### config.mk
export PLATFORM = asap7
export DESIGN_NAME = fir_mac_scheduler
export DESIGN_NICKNAME = d
export VERILOG_FILES = /design/src/rtl/fir_mac_scheduler.sv
export SDC_FILE = /design/constraint.sdc
export NUM_CORES = 1
export LEC_CHECK = 0
export BUFFER_PORTS_ARGS = -buffer_cell BUFx3_ASAP7_75t_R
export CAP_MARGIN = 20
export CORE_AREA = 0.8 0.8 32.6 32.8
export CORNER = BC
export CTS_CLUSTER_DIAMETER = 30
export DETAILED_ROUTE_END_ITERATION = 12
export DIE_AREA = 0 0 33.4 33.6
export GPL_TIMING_DRIVEN = 0
export PLACE_DENSITY = 0.63
export SYNTH_ARGS = -nofsm -noshare
export SYNTH_HDL_FRONTEND = slang
export SYNTH_SLANG_ARGS = --single-unit
export TNS_END_PERCENT = 10
### constraint.sdc
# times in ps, capacitances in fF
create_clock -name clk -period 1010 [get_ports clk]
set_input_delay 50.5 -clock clk [delete_from_list [all_inputs] [get_ports clk]]
set_output_delay 50.5 -clock clk [all_outputs]
set_load 2 [all_outputs]
### src/rtl/fir_mac_scheduler.sv
// rtl/fir_mac_scheduler.sv - time-multiplexed FIR controller with one shared MAC
//
// Purpose
//   Accepts one sample per handshake into a circular delay line. It then spends
//   TAPS cycles on a single multiplier-accumulator that walks the taps, and
//   presents the saturated, fraction-shifted result until it is consumed.
//   Coefficients are writable at run time while the engine is idle.
//
// Ports
//   clk, reset            rising-edge clock, synchronous active-high reset
//   in_valid/in_ready     sample handshake, x_in sampled on accept
//   out_valid/out_ready   result handshake, y_out held while out_valid
//   coef_we/addr/data     coefficient write port, honoured only in IDLE
//   coef_err              one-cycle pulse after a rejected coefficient write
//   busy                  engine is not in IDLE

module fir_mac_scheduler #(
    parameter int DATA_W = 16,
    parameter int COEF_W = 16,
    parameter int TAPS   = 8,
    parameter int SHIFT  = 14,
    localparam int AW    = $clog2(TAPS)
) (
    input  logic              clk,
    input  logic              reset,
    input  logic              in_valid,
    output logic              in_ready,
    input  logic [DATA_W-1:0] x_in,
    output logic              out_valid,
    input  logic              out_ready,
    output logic [DATA_W-1:0] y_out,
    input  logic              coef_we,
    input  logic [AW-1:0]     coef_addr,
    input  logic [COEF_W-1:0] coef_data,
    output logic              coef_err,
    output logic              busy
);

    localparam int PROD_W = DATA_W + COEF_W;
    // AW guard bits cover the sum of TAPS full-scale products.
    localparam int ACC_W  = DATA_W + COEF_W + AW;
    localparam logic [AW-1:0] LAST_IDX = AW'(TAPS - 1);
    localparam logic [AW:0]   TAPS_EXT = TAPS[AW:0];

    typedef enum logic [1:0] {
        IDLE = 2'd0,
        MAC  = 2'd1,
        OUT  = 2'd2
    } state_t;

    state_t                    state;
    logic        [AW-1:0]      wr_ptr;
    logic        [AW-1:0]      k;
    logic signed [ACC_W-1:0]   acc;
    logic signed [DATA_W-1:0]  line_q [TAPS];
    logic signed [COEF_W-1:0]  coef_q [TAPS];

    logic                      coef_ok;
    logic        [AW:0]        rd_diff;
    logic        [AW:0]        rd_wrap;
    logic        [AW-1:0]      rd_idx;
    logic signed [PROD_W-1:0]  prod;
    logic signed [ACC_W-1:0]   acc_sum;
    logic signed [ACC_W-1:0]   acc_shift;
    logic        [ACC_W-DATA_W:0] acc_upper;
    logic        [DATA_W-1:0]  y_sat;
    logic        [AW-1:0]      ptr_next;

    assign in_ready = (state == IDLE) && !reset;
    assign busy     = (state != IDLE);

    // A write is honoured only while idle and only for an existing tap.
    assign coef_ok = (state == IDLE) && ({1'b0, coef_addr} < TAPS_EXT);

    // Tap k reads the sample that arrived k samples ago: (wr_ptr - k) mod TAPS.
    // Written without relying on power-of-two wrap so any TAPS works.
    assign rd_diff = {1'b0, wr_ptr} - {1'b0, k};
    assign rd_wrap = (wr_ptr < k) ? (rd_diff + TAPS_EXT) : rd_diff;
    assign rd_idx  = rd_wrap[AW-1:0];

    assign prod    = coef_q[k] * line_q[rd_idx];
    assign acc_sum = acc + {{AW{prod[PROD_W-1]}}, prod};

    // Arithmetic shift floors toward -inf; saturate if the bits above the
    // result's sign bit are not a pure sign extension.
    assign acc_shift = acc_sum >>> SHIFT;
    assign acc_upper = acc_shift[ACC_W-1:DATA_W-1];

    always_comb begin
        y_sat = acc_shift[DATA_W-1:0];
        if (!((acc_upper == '0) || (acc_upper == '1))) begin
            if (acc_shift[ACC_W-1]) begin
                y_sat = {1'b1, {(DATA_W-1){1'b0}}};
            end else begin
                y_sat = {1'b0, {(DATA_W-1){1'b1}}};
            end
        end
    end

    assign ptr_next = (wr_ptr == LAST_IDX) ? '0 : wr_ptr + 1'b1;

    always_ff @(posedge clk) begin
        if (reset) begin
            state     <= IDLE;
            wr_ptr    <= '0;
            k         <= '0;
            acc       <= '0;
            y_out     <= '0;
            out_valid <= 1'b0;
            coef_err  <= 1'b0;
            for (int i = 0; i < TAPS; i++) begin
                line_q[i] <= '0;
                // Unity gain on tap 0 only: the filter powers up as a passthrough.
                coef_q[i] <= (i == 0) ? COEF_W'(1 << SHIFT) : '0;
            end
        end else begin
            coef_err <= coef_we && !coef_ok;

            // The write lands on the same edge as a simultaneous accept, so the
            // MAC pass for that sample already sees the new coefficient.
            if (coef_we && coef_ok) begin
                coef_q[coef_addr] <= coef_data;
            end

            case (state)
                IDLE: begin
                    if (in_valid) begin
                        line_q[wr_ptr] <= x_in;
                        k              <= '0;
                        acc            <= '0;
                        state          <= MAC;
                    end
                end

                MAC: begin
                    acc <= acc_sum;
                    if (k == LAST_IDX) begin
                        y_out     <= y_sat;
                        out_valid <= 1'b1;
                        wr_ptr    <= ptr_next;
                        state     <= OUT;
                    end else begin
                        k <= k + 1'b1;
                    end
                end

                OUT: begin
                    if (out_ready) begin
                        out_valid <= 1'b0;
                        state     <= IDLE;
                    end
                end

                default: begin
                    state <= IDLE;
                end
            endcase
        end
    end

endmodule

# Word-level counts from Yosys, hierarchy flattened
# Memory sizes are Yosys's and may differ from the RTL's. A register that Yosys moved wholly into a read port is not among the register bits.
# Cells that the tools add are included.
dict set report word_totals {
  reg_bits 61
  latch_bits 0
  ramBits 256
  romBits 0
  in_bits 40
  output_inout_bits 20
  word_cells 76
  mem_count 2
}
dict set report op_classes {
  addsub 5
  multipliers 1
  div 0
  n_lt_le_gt_ge 1
  n_eq_ne 9
  n_shift 0
  mux 33
  bitwise_logic 0
  reduce_logical 18
}
# name depth word_bits rd rd_clocked_by_memory_dff wr line_no
set memory_table {}
lappend memory_table {coef_q 8 16 1 1 8 56} ;# logic signed [COEF_W-1:0] coef_q [TAPS];
lappend memory_table {line_q 8 16 1 0 8 55} ;# logic signed [DATA_W-1:0] line_q [TAPS];
# op count
set op_table {}
lappend op_table {{$pmux 35 s2} 1}
lappend op_table {{$mux 16} 4}
lappend op_table {{$add 35x35->35} 1}
lappend op_table {{$mux 35} 1}
lappend op_table {{$mul 16x16->32} 1}
lappend op_table {{$reduce_or 16->1} 2}
lappend op_table {{$mux 3} 8}
lappend op_table {{$eq 20x20->1 const B} 1}
lappend op_table {{$logic_not 20->1} 1}
lappend op_table {{$mux 1} 13}
lappend op_table {{$add 3x1->3 const B} 3}
lappend op_table {{$reduce_and 3->1} 3}
lappend op_table {{$ne 2x2->1 const B} 4}
lappend op_table {{$eq 3x3->1 const B} 2}
lappend op_table {{$mux 2} 3}
lappend op_table {{$pmux 2 s3} 1}
lappend op_table {{$pmux 3 s2} 1}
lappend op_table {{$reduce_bool 2->1} 3}
lappend op_table {{$reduce_and 2->1} 2}
lappend op_table {{$logic_and 1x1->1} 3}
lappend op_table {{$lt 3x3->1} 1}
lappend op_table {{$sub 3x3->3} 1}
lappend op_table {{$eq 2x1->1 const B} 1}
lappend op_table {{$eq 2x2->1 const B} 1}
lappend op_table {{4 further kinds} 5}

# Logic depth before layout (Yosys ltp)
# Gate-level depths: netlist (run 1).
# An unclocked memory read counts as a cell.
dict set report depth {
  word_depth 9
  ltp_mapped 51
  depth_no_buf 43
}

# Least setup slack after synthesis (run 1)
# Ideal clock, no wire load.
dict set report synth_path {
  path_kind {register to register}
  start {register (tool-made name)}
  end {register y_out[10]}
  setup_ps 15.1
  t_arrival_ps 1106.4
  required_ps 994.9
  slack_ps -111.5
  path_stages_with_launch 48
  n_path_buf 10
  period_less_slack_ps 1121.5
  cell_sequence {DFFHQNx1 > BUFx3 > BUFx2 > BUFx2 > BUFx2 > BUFx2 > BUFx2 > BUFx2 > OA211x2 > AO21x1 > OA21x2 > BUFx2 > BUFx2 > AND2x2 > FAx1 > INVx1 > FAx1 > XNOR2x2 > (+12 left out) > OA21x2 > OAI21x1 > AND4x1 > NOR2x1 > MAJx2 > MAJx2 > XNOR2x2 > XNOR2x2 > OR3x1 > AO221x1 > AND3x1 > AND2x2 > AO221x1 > OR2x4 > OR5x1 > OAI22x1 > BUFx6f > AO22x2}
}
# element line_no
set synth_rtl {}
lappend synth_rtl {{end signal, assigned} 138} ;# y_out <= y_sat;
lappend synth_rtl {{end, declared} 31} ;# output logic [DATA_W-1:0] y_out,

# Worst setup path in the final report (run 1)
dict set report layout_path {
  start {register k[0]}
  end {register y_out[4]}
}
dict set report layout_between {
  elab_chain_cells 9
  elab_cells_between_ends 14
  cone_classes {add/sub: 3; mul: 1; order compare: 1; eq/ne: 2; mux: 3; reduce/logical: 3; memory: 1}
}
# element line_no
set layout_rtl {}
lappend layout_rtl {{start, declared} 53} ;# logic [AW-1:0] k;
lappend layout_rtl {{start signal, assigned} 143} ;# k <= k + 1'b1;
lappend layout_rtl {{$sub 3x3->3} 77} ;# assign rd_diff = {1'b0, wr_ptr} - {1'b0, k};
lappend layout_rtl {{$add 3x1->3} 78} ;# assign rd_wrap = (wr_ptr < k) ? (rd_diff + TAPS_EXT) : rd_diff;
lappend layout_rtl {{$mux 3} 78}
lappend layout_rtl {{$mem_v2 8x16} -}
lappend layout_rtl {{$mul 16x16->32} 81} ;# assign prod = coef_q[k] * line_q[rd_idx];
lappend layout_rtl {{$add 35x35->35} 82} ;# assign acc_sum = acc + {{AW{prod[PROD_W-1]}}, prod};
lappend layout_rtl {{$eq 20x20->1 or $logic_not 20->1 (tied branches)} 91} ;# if (!((acc_upper == '0) || (acc_upper == '1))) begin
lappend layout_rtl {{$logic_or 1x1->1} 91}
lappend layout_rtl {{$mux 16} 91}
# Parallel ways exist; a longest one is shown, timed or not.
# A chain may end at the register's enable or synchronous reset.

==> impl_metrics.py, run 1 <==
metrics = {
    "outcome": {
        "status": "finished with violations",
        "violations": "negative setup slack",
    },
    "drt": {
        "wl_um": 9860,
        "drt-pass1-iter-count": 4,
        "drtIter0Drc": 553,
        "vias": 29633,
        "remaining_drc_errors": 0,
        "wl_per_cell_um": 2.46,
        "vias_per_cell": 7.38,
        "ant_nets": 0,
    },
    "cts": {
        "numCtsBuffers": 20,
        "clockRootBuffer": "BUFx8",
        "clock_path_buffers": 3,
        "cts_tree": "done",
        "htree_levels": 1,
        "cts.reportedPaths.clkPinSlew_ps": 15,
        "worstSkewPairLatency_ps": 73,
        "cts_sinks": 320,
    },
    "placement": {
        "gp_congestion": 0.607,
        "dpl.cell_count": 3824,
        "io_buffers": 58,
        "hpwl_um": 7600,
    },
    "sta": {
        "period_needed_ps": 1079,
        "slew_headroom": 0.676,
        "rsz0062_at_grt": "yes",
        "drv_slew": 0,
        "finalHoldViolCount": 0,
        "timing.fmax_mhz": 927,
        "skew_ps": 8.55,
        "finalSetupViolCount": 16,
        "final.setup.worst_slack_ps": -69.2,
        "worstMarginPinSlew_ps": 104,
        "finalCritPeriodShare": 1.07,
    },
    "power_and_ir_drop": {
        "ir_worst_vdd_mv": 4.37,
        "p_clk_frac": 0.138,
        "power_w": 0.00302,
        "power.density_mw_per_mm2": 6810,
        "power_frac_seq": 0.176,
        "power.switching_w": 0.00127,
        "p_leak_nw": 338,
        "swShare": 0.422,
        "power_frac_comb": 0.686,
        "p_int_w": 0.00174,
    },
    "hold_path": {
        "min_to": "coef_q[7][14]$_SDFFCE_PN0P_",
        "min_path_cells": 3,
        "hp-class": "input port to flop",
        "min_from": "coef_data[14]",
    },
    "global_routing": {
        "grt_usage": 0.105,
        "grt_start_max_net_pins": 25,
        "grt_pass1_wl_um": 14900,
        "grt_overflow": 0,
        "grt_pass1_vias": 26241,
    },
    "critical_path": {
        "critPathMaxFanout": 10,
        "r2r_slack_ps": -69,
        "path_class": "flop to flop",
        "crit_required_ps": 1074,
        "worst_path_max_delay_cell": "FAx1",
        "worstRegToRegCells": 48,
        "arrival_ps": 1143,
        "start_kind": "flop",
        "max_stage_delay_ps": 41,
        "r2r-end": "y_out[4]$_SDFFE_PP0P_",
        "end_kind": "flop",
        "r2r-start": "k[0]$_SDFFE_PP0P_",
    },
    "synthesis": {
        "syn_inst": 3470,
        "ys_warn_count": 1,
        "synth_area_per_cell_sq_um": 0.115,
        "syn_area_sq_um": 401,
        "synth.area.top_cells": "DFFHQNx1 (23%), FAx1 (12%), INVx1 (7.3%), OR3x1 (5.5%), XNOR2x2 (5.0%)",
        "yosys.area.top_type": "DFFHQNx1",
        "yosysUniqueCellTypes": 54,
        "synth_top_cell_area_share": 0.233,
        "synth-seq-area-share": 0.233,
        "ys_seq_elements": 320,
        "synth-main-ff-cell": "DFFHQNx1",
        "yosysMostFrequentCell": "INVx1",
        "synth_nets": 3747,
        "async_flop_share": 0,
        "synthTopCellsByCount": "INVx1 (669), DFFHQNx1 (320), OR3x1 (254)",
    },
    "die": {
        "die_w_um": 33.4,
        "io_pins": 60,
        "dieArea_sq_mm": 0.00112,
        "fp.dieH_um": 33.6,
        "num_rows": 118,
        "initial_core_util": 0.396,
        "core_area_sq_mm": 0.00101,
    },
    "finish": {
        "area_delta_synth_final_pct": 10.5,
        "fin_cells": 4016,
        "nets": 3983,
        "drive_above_1_share": 0.365,
        "nFillCells": 5171,
        "n_antenna_cell": 0,
    },
    "flow_run": {
        "max-cap-violations": 0,
    },
}
-- layer usage --
metal | vias to the layer above | routed length [um] | global-route usage
M1 | 11053 | - | -
M2 | 16738 | 3790 | 0.258
M3 | 1718 | 4950 | 0.221
M4 | 122 | 966 | 0.0168
M5 | 2 | 151 | 0.0114
M6 | 0 | 0 | 0
M7 | - | 0 | 0
-- registers in the layout, summed over array words and instances (netlist names), named ones only --
name	flops
coef_q	128
line_q	128
acc	35
y_out	16
k	3
wr_ptr	3
state	2
coef_err	1
out_valid	1
-- worst max-delay path, delay by kind of cell (launching register included) --
| kind | cells | cell delay, ps |
|---|---|---|
| xor+xnor | 7 | 175 |
| fa+ha+maj | 7 | 188 |
| simple gates | 12 | 240 |
| flops | 1 | 40 |
| compound gates | 10 | 201 |
| buf+inv | 12 | 198 |
-- power groups by stage --
stage	sequential, W	clock [W]	combinational (W)
floorplan	0.000545	0	0.00175
global placement	0.000548	0	0.00194
detailed placement	0.000548	0	0.00194
CTS	0.000532	0.000419	0.00204
global route	0.000532	0.000432	0.00215
finish	0.000531	0.000416	0.00207
-- layout make-up --
cell class | instances | area [sq um] | area share
buffer | 203 | 19.1 | 0.0432
clock buffer | 30 | 7.77 | 0.0176
clock inverter | 6 | 1.44 | 0.00326
inverter | 671 | 29.5 | 0.0666
multi-input combinational | 2269 | 263 | 0.595
sequential | 320 | 93.3 | 0.211
tap | 296 | 8.63 | 0.0195
timing repair buffer | 221 | 19.5 | 0.0440
-- how the worst max path moves through the flow --
stage	startpoint	endpoint	slack [ps]	depth (start not counted)
2_1_floorplan	k[0]$_SDFFE_PP0P_	y_out[4]$_SDFFE_PP0P_	-40	50
3_3_place_gp	flop	y_out[10]$_SDFFE_PP0P_	-155	43
3_5_place_dp	flop	y_out[10]$_SDFFE_PP0P_	-152	43
4_1_cts	k[0]$_SDFFE_PP0P_	y_out[4]$_SDFFE_PP0P_	-69	51
5_1_grt	k[0]$_SDFFE_PP0P_	y_out[14]$_SDFFE_PP0P_	-96	51
6_report	k[0]$_SDFFE_PP0P_	y_out[4]$_SDFFE_PP0P_	-69	48
-- stage by stage --
| step | cell area [sq um] | setup WS, ps | hold WS [ps] | util | TNS [ps] |
|---|---|---|---|---|---|
| floorplan | 403 | -39.8 | 44.3 | - | -528 |
| global placement | 417 | -155 | 45.2 | 0.412 | -2674 |
| detailed placement | 417 | -152 | 45.7 | 0.412 | -2669 |
| CTS | 439 | -69.1 | 0.294 | 0.434 | -1019 |
| global route | 443 | -95.6 | 1.83 | 0.438 | -1526 |
| finish | 443 | -69.2 | 6.83 | 0.438 | -1011 |
-- placed cells by master (no fill, tap or decap), types with 124 or more instances in the layout --
| cell type | Yosys | layout |
|---|---|---|
| BUFx3 | 6 | 184 |
| INVx1 | 669 | 664 |
| AO21x1 | 225 | 225 |
| AND3x1 | 163 | 157 |
| BUFx2 | 193 | 182 |
| XNOR2x2 | 124 | 124 |
| DFFHQNx1 | 320 | 320 |
| AND2x2 | 225 | 222 |
| FAx1 | 237 | 237 |
| OA21x2 | 159 | 159 |
| NAND2x1 | 182 | 178 |
| OR3x1 | 254 | 252 |
| OAI21x1 | 127 | 127 |
-- logic make-up (layout without fill, tap and decap cells) --
kind of cell             count (synthesis)  count (layout)  share of synthesized area
AO/OA/AOI/OAI                          728             728                      0.199
XOR/XNOR                               202             202                     0.0811
AND/OR/NAND/NOR                       1032            1032                      0.230
buffers and inverters                  881            1131                      0.114
flip-flops                             320             320                      0.233
adder cells (fa/ha/maj)                307             307                      0.144
-- repair_timing --
action                     CTS  global route
setup endpoints to repair   28            25
gates cloned                 3             0
hold endpoints to repair   258             0
setup buffers               90            35
gates resized for setup     58            15
hold buffers                35             0
pin swaps                   65            75
(Power assumes the default switching activity.)
==> run 2: changes to the inputs <==
ABC_AREA = 1   (was default)
CORE_AREA = 0.8 0.8 32.4 32.6   (was 0.8 0.8 32.6 32.8)
DIE_AREA = 0 0 33.2 33.4   (was 0 0 33.4 33.6)
==> run 2 against run 1 <==
  * The flow now finishes without violations
  * Routed wire length is 7.1% lower
  * Synthesized area is 1.4% lower
  * Global-route usage is 0.53 points lower
  * Worst hold slack better by 1.8 ps
  * Cell count is 0.77% lower
  * Power is 36% lower
  * Worst setup slack better by 76 ps
  * First-iteration DRC count is 36% higher
  * Critical path type unchanged
  * Largest power group unchanged
==> impl_metrics.py, run 2 <==
metrics = {
    "power_and_ir_drop": {
        "ir_worst_vdd_mv": 1.80,
        "p_leak_nw": 306,
        "power.density_mw_per_mm2": 4500,
        "power_w": 0.00194,
    },
    "global_routing": {
        "grt_overflow": 0,
        "grt_pass1_wl_um": 14300,
        "grt_pass1_vias": 26583,
        "grt_start_max_net_pins": 24,
        "grt_usage": 0.0995,
    },
    "finish": {
        "layout_commonest_cell": "INVx1",
        "n_antenna_cell": 0,
        "area_delta_synth_final_pct": 9.21,
        "nets": 3960,
        "top_regs": "coef_q x128, line_q x128, acc x35",
        "final_area_sq_um": 431,
        "drive_above_1_share": 0.262,
        "final_cell_mix": "INVx1 (790), AO21x1 (341), DFFHQNx1 (319)",
    },
    "synthesis": {
        "synth_nets": 3751,
        "synth-seq-area-share": 0.236,
        "async_flop_share": 0,
        "syn_area_sq_um": 395,
        "synth-main-ff-cell": "DFFHQNx1",
        "yosysUniqueCellTypes": 44,
        "ys_warn_count": 1,
        "syn_inst": 3474,
        "yosys.area.top_type": "DFFHQNx1",
        "yosysMostFrequentCell": "INVx1",
        "synthTopCellsByCount": "INVx1 (803), AO21x1 (347), DFFHQNx1 (320)",
        "synth_top_cell_area_share": 0.236,
        "ys_seq_elements": 320,
        "synth_area_per_cell_sq_um": 0.114,
        "synth.area.top_cells": "DFFHQNx1 (24%), FAx1 (12%), INVx1 (8.9%), AO32x1 (7.8%), AO21x1 (7.7%)",
    },
    "cts": {
        "cts_sinks": 320,
        "htree_levels": 1,
        "worstSkewPairLatency_ps": 73,
        "cts.reportedPaths.clkPinSlew_ps": 17,
        "clockRootBuffer": "BUFx8",
        "cts_tree": "done",
        "numCtsBuffers": 19,
        "clock_path_buffers": 3,
    },
    "critical_path": {
        "crit_required_ps": 1072,
        "start_kind": "flop",
        "path_class": "flop to flop",
        "critPathMaxFanout": 10,
        "crit_family": "compound AO/OA/AOI/OAI gates",
        "crit_buf_inv": 13,
        "max_stage_delay_ps": 54,
        "worst_path_max_delay_cell": "DFFHQNx2",
        "arrival_ps": 1065,
        "end_kind": "flop",
        "r2r_slack_ps": 7,
        "cp_common_cell": "FAx1",
    },
    "die": {
        "fp.dieH_um": 33.4,
        "num_rows": 117,
        "io_pins": 60,
        "initial_core_util": 0.396,
        "dieArea_sq_mm": 0.00111,
        "die_w_um": 33.2,
        "core_area_sq_um": 998,
    },
    "drt": {
        "drtIter0Drc": 751,
        "wl_um": 9160,
        "vias": 28995,
        "remaining_drc_errors": 0,
        "vias_per_cell": 7.28,
        "ant_nets": 0,
        "drt-pass1-iter-count": 4,
        "wl_per_cell_um": 2.30,
    },
    "placement": {
        "hpwl_um": 7280,
        "gp_congestion": 0.595,
        "placed_area_sq_um": 409,
        "io_buffers": 58,
        "post-place-ws_ps": -130,
    },
    "sta": {
        "finalSetupViolCount": 0,
        "finalCritPeriodShare": 0.993,
        "final.setup.worst_slack_ps": 6.60,
        "timing.fmax_mhz": 997,
        "finalHoldViolCount": 0,
        "slew_headroom": 0.716,
        "fin_hold_ws_ps": 8.63,
        "drv_slew": 0,
        "rsz0062_at_grt": "yes",
        "tns_ps": 0,
        "worstMarginPinSlew_ps": 90.7,
        "skew_ps": 8.37,
        "period_needed_ps": 1003,
    },
    "hold_path": {
        "hp-class": "input port to flop",
    },
    "flow_run": {
        "max-cap-violations": 0,
    },
    "outcome": {
        "status": "finished, final reports clean",
    },
}
## run 2: changes by cell type after synthesis, moves of 103 or more
cell     change
OA211x2    -110
INVx1      +134
XNOR2x2    -103
OA21x2     -125
AND3x1     -136
AO21x1     +122
OR3x1      -252
AOI21x1    +129
AO32x1     +260
NOR2x1     +146
## run 2: where the power goes
group | switching, W | leakage, nW | internal (W)
logic | 0.000631 | 247 | 0.000444
registers | 0.00000813 | 52.7 | 0.000499
clock network | 0.000177 | 6.69 | 0.000180
total | 0.000817 | 306 | 0.00112
## run 2: worst paths after layout
path / cells after the start / from / endpoint
max: 47 / wr_ptr[1]$_SDFFE_PP0P_ / y_out[5]$_SDFFE_PP0P_
min: 3 / coef_we / coef_err$_SDFF_PP0_
max reg2reg: 47 / wr_ptr[1]$_SDFFE_PP0P_ / y_out[5]$_SDFFE_PP0P_
min reg2reg: 1 / coef_q[0][14]$_SDFFCE_PN1P_ / coef_q[0][14]$_SDFFCE_PN1P_
## run 2: cell families after synthesis
family                     synth area share
xor gates and xnor gates             0.0683
DFF                                   0.236
AOI/OAI and AO/OA                     0.249
and+or+nand+nor                       0.197
adders and majority gates             0.126
buffers and inverters                 0.124
## run 2: cell type report
type,count,area [sq um]
repair inverters,1,0.0583
clock buffers,26,6.46
repair buffers,194,16.8
well taps,293,8.54
multi-input cells,2178,255
inverters,810,35.9
clock inverters,4,0.889
plain buffers,159,14.5
flip-flops and latches,320,93.3
fillers,5340,566
## run 2: tightest hold or removal path: stages
cell and delay [ps]:
BUFx2 10, BUFx3 14, AND3x1 13
## run 2: timing repair
action / CTS / global route
resized for setup: 83 / 41
pin swaps: 70 / 81
setup buffers: 68 / 32
hold buffers: 33 / 0
cloned: 3 / 1
endpoints found under the hold margin: 242 / 0
setup endpoints to repair: 26 / 20
## run 2: layer usage
| layer | up-vias | GRT usage | wire length (um) |
|---|---|---|---|
| M1 | 10963 | - | - |
| M2 | 16417 | 0.243 | 3560 |
| M3 | 1494 | 0.211 | 4660 |
| M4 | 119 | 0.0146 | 805 |
| M5 | 2 | 0.0111 | 134 |
| M6 | 0 | 0 | 0 |
| M7 | - | 0 | 0 |
## run 2: through the flow
step                       util  std cells
after floorplan               -       3474
after global placement    0.410       3825
after detailed placement  0.410       3825
after CTS                 0.429       3953
after global routing      0.432       3985
final                     0.432       3985
==> run 3: changes to the inputs <==
CELL_PAD_IN_SITES_DETAIL_PLACEMENT = 1   (was default)
CELL_PAD_IN_SITES_GLOBAL_PLACEMENT = 1   (was default)
PLACE_DENSITY = 0.75   (was 0.63)
SETUP_SLACK_MARGIN = 15.0   (was default)
==> run 3 against run 2 <==
  * Sequential share of layout area decreased by 0.24 points
  * Count of clock-buffer cells in the layout is 2 higher
  * First-iteration DRC count shrank 17%
  * Non-clock buffer count increased by 21
  * Routed wire length rose by 10%
  * Flip-flop and latch count is the same
  * Power increased by 4.2%
  * Maximum frequency decreased by 0.32%
  * Utilization grew 0.49 points
  * Design area rose by 1.1%
  * Combinational power about the same
  * Critical path type unchanged
  * Critical endpoint unchanged
  * Largest cell class unchanged
==> impl_metrics.py, run 3 (synthesis results as in run 2) <==
metrics = {
    "drt": {
        "drtIter0Drc": 621,
        "wl_um": 10100,
        "drt-pass1-iter-count": 4,
        "wl_m2_um": 3810,
        "remaining_drc_errors": 0,
        "wl_per_cell_um": 2.51,
        "vias": 29459,
        "ant_nets": 0,
        "wl_m4_um": 815,
        "wl_m3_um": 5340,
        "vias_per_cell": 7.34,
    },
    "power_and_ir_drop": {
        "power_frac_comb": 0.544,
        "p_leak_nw": 312,
        "p_int_w": 0.00118,
        "power.density_mw_per_mm2": 4640,
        "p_clk_frac": 0.205,
        "swShare": 0.418,
        "power_frac_seq": 0.251,
        "ir_worst_vdd_mv": 2.14,
        "power.switching_w": 0.000846,
        "power_w": 0.00202,
    },
    "die": {
        "die_w_um": 33.2,
        "dieArea_sq_mm": 0.00111,
        "io_pins": 60,
        "core_area_sq_um": 998,
        "num_rows": 117,
        "fp.dieH_um": 33.4,
        "initial_core_util": 0.396,
    },
    "sta": {
        "slew_headroom": 0.707,
        "timing.fmax_mhz": 993,
        "worstMarginPinSlew_ps": 93.7,
        "rsz0062_at_grt": "yes",
        "skew_ps": 10.1,
        "period_needed_ps": 1007,
        "fin_hold_ws_ps": 6.01,
        "drv_slew": 0,
        "finalCritPeriodShare": 0.997,
        "finalHoldViolCount": 0,
        "finalSetupViolCount": 0,
    },
    "hold_path": {
        "hp-class": "input port to flop",
    },
    "finish": {
        "area_delta_synth_final_pct": 10.4,
        "n_antenna_cell": 0,
        "top_regs": "coef_q x128, line_q x128, acc x35",
        "final_cell_mix": "INVx1 (788), AO21x1 (339), DFFHQNx1 (319)",
        "fin_util": 0.437,
        "nets": 3982,
        "fin_cells": 4011,
        "final_area_sq_um": 436,
        "drive_above_1_share": 0.270,
        "layout_commonest_cell": "INVx1",
    },
    "critical_path": {
        "crit_required_ps": 1072,
        "end_kind": "flop",
        "max_stage_delay_ps": 59,
        "critPathMaxFanout": 10,
        "path_class": "flop to flop",
        "cp_common_cell": "FAx1",
        "start_kind": "flop",
        "arrival_ps": 1069,
        "worst_path_max_delay_cell": "FAx1",
    },
    "cts": {
        "clockRootBuffer": "BUFx8",
        "cts.reportedPaths.clkPinSlew_ps": 17,
        "cts_tree": "done",
        "htree_levels": 1,
        "cts_sinks": 320,
        "numCtsBuffers": 19,
        "worstSkewPairLatency_ps": 74,
        "clock_path_buffers": 3,
    },
    "global_routing": {
        "grt_usage": 0.109,
        "grt_overflow": 0,
        "grt_start_max_net_pins": 25,
        "grt_pass1_vias": 28225,
        "grt_pass1_wl_um": 15500,
    },
    "placement": {
        "gp_congestion": 0.595,
        "dpl.cell_count": 3825,
        "hpwl_um": 7780,
        "placed_area_sq_um": 410,
        "io_buffers": 58,
    },
    "flow_run": {
        "max-cap-violations": 0,
    },
    "outcome": {
        "status": "finished, final reports clean",
    },
}
-- run 3: final timing paths --
path	cells after the start	endpoint	startpoint	slack [ps]
worst max-delay path	45	y_out[5]$_SDFFE_PP0P_	k[0]$_SDFFE_PP0P_	3
worst min-delay path	3	coef_err$_SDFF_PP0_	coef_we	6
worst min register to register	1	coef_q[0][14]$_SDFFCE_PN1P_	coef_q[0][14]$_SDFFCE_PN1P_	37
worst max register to register	45	y_out[5]$_SDFFE_PP0P_	k[0]$_SDFFE_PP0P_	3
-- run 3: layer usage --
layer / part of all wire / global-route usage / up-vias
M1: - / - / 11012
M3: 0.53 / 0.244 / 1322
M2: 0.38 / 0.255 / 17011
M6: 0 / 0 / 2
M7: 0 / 0 / -
M5: 0.011 / 0.00975 / 2
M4: 0.081 / 0.0152 / 110
-- run 3: power by group through the flow --
| stage | sequential (W) | clock [W] | combinational, W |
|---|---|---|---|
| 2_1_floorplan | 0.000523 | 0 | 0.000885 |
| 3_3_place_gp | 0.000524 | 0 | 0.000997 |
| 3_5_place_dp | 0.000524 | 0 | 0.00100 |
| 4_1_cts | 0.000508 | 0.000418 | 0.00109 |
| 5_1_grt | 0.000507 | 0.000431 | 0.00115 |
| 6_report | 0.000507 | 0.000415 | 0.00110 |
-- run 3: layout make-up --
| class | instances | area, sq um |
|---|---|---|
| Fill cell | 6645 | 562 |
| Multi-Input combinational cell | 2179 | 255 |
| Sequential cell | 320 | 93.3 |
| Inverter | 810 | 36.0 |
| Timing Repair Buffer | 208 | 18.3 |
| Buffer | 166 | 16.0 |
| Tap cell | 293 | 8.54 |
| Clock buffer | 28 | 7.77 |
| Clock inverter | 6 | 0.919 |
| Timing Repair inverter | 1 | 0.0583 |
-- run 3: worst max-delay path, delay by kind of cell, from the launching register on --
kind                     cells  cell delay (ps)
buffers and inverters       11              177
AND/OR/NAND/NOR             13              182
adder cells (fa/ha/maj)      7              318
XOR/XNOR                     2               58
AO/OA/AOI/OAI               12              206
flip-flops                   1               38
-- run 3: through the flow --
stage	TNS [ps]	setup slack, ps
5_1_grt	-418	-30.2
3_3_place_gp	-2050	-116
4_1_cts	0	13.2
6_report	0	3.38
3_5_place_dp	-2031	-115
2_1_floorplan	0	15.0
-- run 3: timing repair --
item | CTS | global route
hold buffers | 33 | 0
hold endpoints to repair | 247 | 0
setup buffers | 93 | 18
resized for setup | 146 | 11
cloned | 8 | 0
pin swaps | 116 | 75
setup endpoints to repair | 27 | 21
